==> config.mk <==
export PLATFORM = ihp-sg13g2
export DESIGN_NAME = regfile_2r2w_flat
export DESIGN_NICKNAME = d
export VERILOG_FILES = /design/src/rtl/regfile_pkg.sv /design/src/rtl/regfile_if.sv /design/src/rtl/regfile_wdec.sv /design/src/rtl/regfile_2r2w.sv /design/src/flat_wrapper.sv
export SDC_FILE = /design/constraint.sdc
export NUM_CORES = 2
export LEC_CHECK = 0
export ABC_CLOCK_PERIOD_IN_PS = 2430
export BUFFER_PORTS_ARGS = -buffer_cell sg13g2_buf_4
export CORE_ASPECT_RATIO = 0.7
export CORE_MARGIN = 17
export CORE_UTILIZATION = 60
export CTS_CLUSTER_SIZE = 7
export DETAILED_ROUTE_END_ITERATION = 10
export HOLD_SLACK_MARGIN = 0.08
export MAX_ROUTING_LAYER = Metal4
export PLACE_DENSITY_LB_ADDON = 0.1
export RECOVER_POWER = 25
export REMOVE_ABC_BUFFERS = 1
export SETUP_SLACK_MARGIN = 0.1
export SLEW_MARGIN = 10
export SYNTH_ARGS = -nofsm -noshare
export SYNTH_HDL_FRONTEND = slang
export SYNTH_HIERARCHICAL = 1
export SYNTH_SLANG_ARGS = --single-unit
==> constraint.sdc <==
create_clock -name clk -period 2.43 [get_ports clk]
set_input_delay 0.486 -clock clk [delete_from_list [all_inputs] [get_ports clk]]
set_output_delay 0.486 -clock clk [all_outputs]
set_load 0.1 [all_outputs]
==> src/rtl/regfile_pkg.sv <==
// Shared types and defaults for the 2-read/2-write register file.
// REGFILE_BYPASS_EN selects write-first read bypass in regfile_2r2w.
package regfile_pkg;
  localparam int DATA_W_DEF = 32;
  localparam int ADDR_W_DEF = 5;
  localparam int CNT_W_DEF  = 16;
  localparam int NUM_REGS   = 2 ** ADDR_W_DEF;
  localparam int CNT_MAX    = 2 ** CNT_W_DEF - 1;

  typedef logic [ADDR_W_DEF-1:0] reg_addr_t;
  typedef logic [DATA_W_DEF-1:0] reg_data_t;
endpackage

==> src/rtl/regfile_if.sv <==
// Write, read and collision-debug signals of the register file.
// REGFILE_BYPASS_EN does not change this bundle.
interface regfile_if #(
  parameter int DATA_W = 32,
  parameter int ADDR_W = 5,
  parameter int CNT_W  = 16
);
  logic              we0;
  logic [ADDR_W-1:0] waddr0;
  logic [DATA_W-1:0] wdata0;
  logic              we1;
  logic [ADDR_W-1:0] waddr1;
  logic [DATA_W-1:0] wdata1;
  logic [ADDR_W-1:0] raddr0;
  logic [DATA_W-1:0] rdata0;
  logic [ADDR_W-1:0] raddr1;
  logic [DATA_W-1:0] rdata1;
  logic              wr_collision;
  logic [CNT_W-1:0]  collision_cnt;

  modport master (
    output we0, waddr0, wdata0,
    output we1, waddr1, wdata1,
    output raddr0, raddr1,
    input  rdata0, rdata1,
    input  wr_collision, collision_cnt
  );

  modport slave (
    input  we0, waddr0, wdata0,
    input  we1, waddr1, wdata1,
    input  raddr0, raddr1,
    output rdata0, rdata1,
    output wr_collision, collision_cnt
  );
endinterface

==> src/rtl/regfile_wdec.sv <==
// Enable-gated one-hot write-address decoder.
// Unaffected by REGFILE_BYPASS_EN.
module regfile_wdec #(
  parameter int ADDR_W = 5
) (
  input  logic                 en,
  input  logic [ADDR_W-1:0]    addr,
  output logic [2**ADDR_W-1:0] row_en
);
  always_comb begin
    row_en = '0;
    if (en) row_en[addr] = 1'b1;
  end
endmodule

==> src/rtl/regfile_2r2w.sv <==
// 32x32 register file, two write / two combinational read ports.
// Define REGFILE_BYPASS_EN for write-first read bypass.
module regfile_2r2w
  import regfile_pkg::*;
#(
  parameter int DATA_W   = DATA_W_DEF,
  parameter int ADDR_W   = ADDR_W_DEF,
  parameter int ZERO_REG = 1,
  parameter int CNT_W    = CNT_W_DEF
) (
  input logic      clk,
  input logic      rst_n,
  regfile_if.slave bus
);
  localparam int NUM = 2 ** ADDR_W;
  localparam logic [CNT_W-1:0] CMAX = {CNT_W{1'b1}};

  logic [NUM-1:0]    en0;
  logic [NUM-1:0]    en1;
  logic [NUM-1:0]    wr0;
  logic [NUM-1:0]    wr1;
  logic [NUM-1:0]    keep;
  logic [DATA_W-1:0] rows [NUM];
  logic              coll;
  logic              coll_q;
  logic [CNT_W-1:0]  cnt_q;

  regfile_wdec #(.ADDR_W(ADDR_W)) u_wdec0 (
    .en     (bus.we0),
    .addr   (bus.waddr0),
    .row_en (en0)
  );

  regfile_wdec #(.ADDR_W(ADDR_W)) u_wdec1 (
    .en     (bus.we1),
    .addr   (bus.waddr1),
    .row_en (en1)
  );

  // Row 0 is hardwired when ZERO_REG is set, so it never loads.
  always_comb begin
    keep    = '1;
    keep[0] = (ZERO_REG == 0);
  end

  assign wr0 = en0 & keep;
  assign wr1 = en1 & keep;

  always_ff @(posedge clk or negedge rst_n) begin
    if (!rst_n) begin
      for (int i = 0; i < NUM; i++) rows[i] <= '0;
    end else begin
      for (int i = 0; i < NUM; i++) begin
        if (wr1[i])      rows[i] <= bus.wdata1;
        else if (wr0[i]) rows[i] <= bus.wdata0;
      end
    end
  end

  function automatic logic [DATA_W-1:0] rd(
    input logic [ADDR_W-1:0] a
  );
    logic [DATA_W-1:0] v;
    v = rows[a];
`ifdef REGFILE_BYPASS_EN
    if (bus.we1 && bus.waddr1 == a)
      v = bus.wdata1;
    else if (bus.we0 && bus.waddr0 == a)
      v = bus.wdata0;
`endif
    if (ZERO_REG != 0 && a == '0) v = '0;
    return v;
  endfunction

  always_comb begin
    bus.rdata0 = rd(bus.raddr0);
    bus.rdata1 = rd(bus.raddr1);
  end

  assign coll = bus.we0 && bus.we1
             && (bus.waddr0 == bus.waddr1);

  always_ff @(posedge clk or negedge rst_n) begin
    if (!rst_n) begin
      coll_q <= 1'b0;
      cnt_q  <= '0;
    end else begin
      coll_q <= coll;
      if (coll && cnt_q != CMAX) cnt_q <= cnt_q + 1'b1;
    end
  end

  assign bus.wr_collision  = coll_q;
  assign bus.collision_cnt = cnt_q;
endmodule

==> src/flat_wrapper.sv <==
// flat-port wrapper written by rule: the top's interface ports become plain ports
module regfile_2r2w_flat import regfile_pkg::*;
#(
  parameter int DATA_W   = DATA_W_DEF,
  parameter int ADDR_W   = ADDR_W_DEF,
  parameter int ZERO_REG = 1,
  parameter int CNT_W    = CNT_W_DEF
)
  (clk, rst_n, bus_we0, bus_waddr0, bus_wdata0, bus_we1, bus_waddr1, bus_wdata1, bus_raddr0, bus_raddr1, bus_rdata0, bus_rdata1, bus_wr_collision, bus_collision_cnt);
  regfile_if #(.DATA_W(DATA_W), .ADDR_W(ADDR_W), .CNT_W(CNT_W)) bus_i ();
  input logic clk;
  input logic rst_n;
  input wire logic [$bits(bus_i.we0)-1:0] bus_we0;
  input wire logic [$bits(bus_i.waddr0)-1:0] bus_waddr0;
  input wire logic [$bits(bus_i.wdata0)-1:0] bus_wdata0;
  input wire logic [$bits(bus_i.we1)-1:0] bus_we1;
  input wire logic [$bits(bus_i.waddr1)-1:0] bus_waddr1;
  input wire logic [$bits(bus_i.wdata1)-1:0] bus_wdata1;
  input wire logic [$bits(bus_i.raddr0)-1:0] bus_raddr0;
  input wire logic [$bits(bus_i.raddr1)-1:0] bus_raddr1;
  output wire logic [$bits(bus_i.rdata0)-1:0] bus_rdata0;
  output wire logic [$bits(bus_i.rdata1)-1:0] bus_rdata1;
  output wire logic [$bits(bus_i.wr_collision)-1:0] bus_wr_collision;
  output wire logic [$bits(bus_i.collision_cnt)-1:0] bus_collision_cnt;
  assign bus_i.we0 = bus_we0;
  assign bus_i.waddr0 = bus_waddr0;
  assign bus_i.wdata0 = bus_wdata0;
  assign bus_i.we1 = bus_we1;
  assign bus_i.waddr1 = bus_waddr1;
  assign bus_i.wdata1 = bus_wdata1;
  assign bus_i.raddr0 = bus_raddr0;
  assign bus_i.raddr1 = bus_raddr1;
  assign bus_rdata0 = bus_i.rdata0;
  assign bus_rdata1 = bus_i.rdata1;
  assign bus_wr_collision = bus_i.wr_collision;
  assign bus_collision_cnt = bus_i.collision_cnt;
  regfile_2r2w #(.DATA_W(DATA_W), .ADDR_W(ADDR_W), .ZERO_REG(ZERO_REG), .CNT_W(CNT_W)) u_core (.clk(clk), .rst_n(rst_n), .bus(bus_i));
endmodule
# [Word-level counts from Yosys, hierarchy flattened]
# Cells that the tools add are included.
[totals] output_inout_bits=81 regBits=1009 in_bits=88
[classes] n_bitwise=2 muxes=76 n_reduce_logical=38 n_lt_le_gt_ge=6 eq_ne=2 n_addsub=1
[op_table] op="32-bit two-way mux" count=70
[op_table] op="32-bit binary-select mux with 5-bit select" count=2
[op_table] op="2-bit nonzero test" count=31
[op_table] op="16-bit by 1-bit adder with 16-bit output, second input constant" count=1
[op_table] op="16-bit inequality test, second input constant" count=1
[op_table] op="6-bit greater-or-equal comparator, second input constant" count=2
[op_table] op="5-bit by 6-bit < comparator with 1-bit output, second input constant" count=2
[op_table] op="5-bit NOT with 6-bit output" count=2
[op_table] op="1-bit demux with 5-bit select" count=2
[op_table] op="5-bit by 1-bit greater-or-equal comparator with 1-bit output, second input constant" count=2
[op_table] op="5-bit zero test" count=2
[op_table] op="5-bit equality test" count=1
[op_table] op="1-bit logical AND" count=5
[op_table] op="1-bit two-way mux" count=2

# [Logic depth before layout (Yosys ltp)]
[logic_depth] ltp_word=7 ltp_mapped=9 ltp_nobuf=5

# [Cells and area by module]
# The synthesis kept the hierarchy.
[modules_own_cells] module="regfile_2r2w" area_per_inst_um2=118568.0 instances=1 cells_each=7396 seq_area_each_um2=49429.7
[modules_own_cells] module="regfile_wdec" area_per_inst_um2=533.4 instances=2 cells_each=47 seq_area_each_um2=0.0

# [Least setup slack after synthesis]
# OpenSTA, ideal clock, no wires.
[synth_path] kind="input to output" from="input bus_raddr0[2]" to="output bus_rdata0[30]" stages=7 required_ps=1944 t_arrival_ps=2115 path_buffers=4 path_slack_ps=-171 cell_sequence="buf_4 -> buf_8 -> buf_8 -> buf_2 -> mux4_1 -> a22oi_1 -> a221oi_1"
[synth_between] elab_chain_len=5
[synth_lines] element="start, declared" line_no="flat_wrapper.sv:19" source="input wire logic [$bits(bus_i.raddr0)-1:0] bus_raddr0;"
[synth_lines] element="5-bit NOT with 6-bit output (not written as such)" line_no="regfile_2r2w.sv:64" source="v = rows[a];"
[synth_lines] element="32-bit binary-select mux with 5-bit select" line_no="regfile_2r2w.sv:64"
[synth_lines] element="32-bit two-way mux (not written as such) (2 in a row)" line_no="regfile_2r2w.sv:64"
[synth_lines] element="32-bit two-way mux (*)" line_no="regfile_2r2w.sv:71" source="if (ZERO_REG != 0 && a == '0) v = '0;"
[synth_lines] element="end, declared" line_no="flat_wrapper.sv:21" source="output wire logic [$bits(bus_i.rdata0)-1:0] bus_rdata0;"
# Mark *: on every way between the ends. The rest lies on a longest branch, timed or not. The select of a mux whose other input is x is not followed.

# [Worst setup path after layout]
[layout_path] from="input bus_raddr0[1]" to="output bus_rdata0[0]"
# The elaborated chain is that of the path after synthesis.

==> impl_metrics.csv <==
group,metric,value,unit
grt,grt_pass1_vias,61500,
grt,antenna_found_initial,0,
final_layout,fillers,8751,
min_path,worstHoldStart,"bus_wdata1[15]",
clocking,htree_levels,5,
worst_setup_path,critPathCaptureType,"output pin",
clocking,cts-root-buf,"buf_16",
worst_setup_path,cp_cell_sequence,"buf_8 > buf_16 > buf_1 > mux2_1 > a22oi_1 > o21ai_1 > nand2_1 > nand4_1 > buf_1 > buf_8",
floorplanning,taps,0,
routing,drt_iter0_drc,5929,
clocking,cts_max_path_buffers,4,
worst_setup_path,rr_startpoint,"u_core/bus.collision_cnt[0]",
clocking,path_clk_slew,20,ps
final_layout,drive_gt1_share,10.9,%
worst_setup_path,cp_data_required_time,1940,ps
grt,grt_pass1_wl,523000,um
routing,drt-total-wl,369000,um
placed_design,dpl.hpwl,284000,um
final_layout,diodes,0,
sta,finClkSkew,6.09,ps
status,outcome,"finished, violations left",
final_layout,fin_nets,8678,
status,violations,"max-fanout violations",
yosys,syn_inst,7488,
sta,timing.hold.ws,235,ps
worst_setup_path,startpoint_type,"primary input",
floorplanning,io_pins,169,
worst_setup_path,crit_start,"bus_raddr0[1]",
routing,dr_total_vias,65600,
min_path,hold_path_class,"primary input to register",
clocking,cts_tree,"built",
floorplanning,design.core.area,198000,um^2
clocking,clk_latency,420,ps
final_layout,area.sequential,49400,um^2
routing,drc,0,
sta,max_freq,430,MHz
yosys,syn-cell-area,120000,um^2
power_and_ir_drop,leakagePower,4650,nW
sta,worstMarginPinSlew,735,ps
routing,drtPass1Iterations,5,
floorplanning,die_area,231000,um^2
grt,grt_max_degree,17,
worst_setup_path,slowest_stage,"nand4_1",
floorplanning,start_util,60.5,%
power_and_ir_drop,p_total,59.9,mW
sta,drv_fanout,1,
yosys,yosysWarningCount,6,
yosys,syn_area_per_cell,16.0,um^2
placed_design,place.gp.congestion,0.693,
final_layout,layout_commonest_cell,"buf_1",
grt,metal2_usage,44.3,%
sta,rsz0062_at_grt,"true",
floorplanning,die_w,568,um
final_layout,layout_common_cells,"buf_1 (1,181), o21ai_1 (1,114), nand2_1 (1,108), nor2b_1 (1,038), a21oi_1 (1,035)",
sta,drv_slew,0,
placed_design,io_buffer_count,168,
grt,grt_use_total,27.3,%
final_layout,postLayoutCellArea,141000,um^2
sta,fin_crit_sh,95.7,%
clocking,hold_buffers,0,
worst_setup_path,critPathKind,"primary input to output pin",
power_and_ir_drop,power.density,425,nW/um^2
floorplanning,die_y,408,um
sta,min_period,2330,ps
worst_setup_path,slowest_delay,290,ps
grt,busiest_layer,"Metal2",
routing,viasPerCell,7.62,
sta,setup_violations,0,
final_layout,fin_util,71.3,%
job,cap_viol_max_count,0,
sta,hold_violations,0,
power_and_ir_drop,vdd_drop_max,0.0128,V
clocking,cts_buffers,194,
sta,slew_headroom,70.7,%
routing,ant_nets,0,
final_layout,multi_input_area,62400,um^2
floorplanning,core.rowCount,98,
clocking,cts_sinks,1009,
routing,routedWlPerCell,42.8,um
grt,use_metal3,34.3,%
grt,grt_overflow_total,0,
worst_setup_path,cp_data_arrival_time,1840,ps
final_layout,area_growth,17.8,%
worst_setup_path,crit_fanout,7,
placed_design,placed_area,130000,um^2
grt,groute.layer.metal4.usage,1.54,%
==> worst max-delay path, delay by kind of cell <==
kind,cells,cell delay [ps]
buf+inv,5,610
simple gates,2,350
mux,1,200
compound gates,2,180
==> where the power goes <==
| part | internal, mW | switching (mW) |
|---|---|---|
| registers | 27.6 | 2.39 |
| clock network | 12.6 | 5.97 |
| logic | 5.93 | 5.47 |
| total | 46.1 | 13.8 |
==> metal layers <==
layer   vias up  routed length [um]  part of all wire [%]
Metal5        -                   0                     0
Metal4        0               32900                   8.9
Metal3     4140              177000                    48
Metal2    31800              159000                    43
Metal1    29600                   -                     -
==> metrics by stage <==
stage / TNS, ps / cells / setup slack, ps
floorplan: -477610 / 6552 / -725
global placement: -475 / 8360 / -139
detailed placement: -677 / 8362 / -151
CTS: 0 / 8589 / 36.4
global route: 0 / 8605 / 16.4
finish: 0 / 8605 / 104
==> final timing paths <==
path                                          endpoint  slack (ps)  cells after the start
hold / removal                        u_core/rows[431]         240                      3
max in group asynchronous             u_core/rows[629]         570                      6
hold reg to reg            u_core/bus.collision_cnt[5]         300                      1
setup reg to reg           u_core/bus.collision_cnt[3]         970                      5
min in group asynchronous             u_core/rows[174]         530                      1
setup / recovery                         bus_rdata0[0]         100                     10
==> cell type report <==
cell class              instances  area share (%)
inverters                      14          0.0554
multi-input cells            5529            44.3
clock buffers                 210            6.76
repair buffers               1842            13.8
clock inverters                 1         0.00386
flip-flops and latches       1009            35.1
==> flip-flops by register name (all words and copies together) (netlist names) <==
signal,cells
u_core/rows,992
u_core/bus.collision_cnt,16
u_core/bus.wr_collision,1
==> timing repair <==
item / in CTS / in global routing
setup endpoints to repair: 53 / 55
pin swaps: 14 / 38
setup buffers: 16 / 16
hold endpoints to repair: 0 / 0
gates cloned: 0 / 0
resized for setup: 92 / 96
Note: power is estimated with default switching activity, not from simulation.
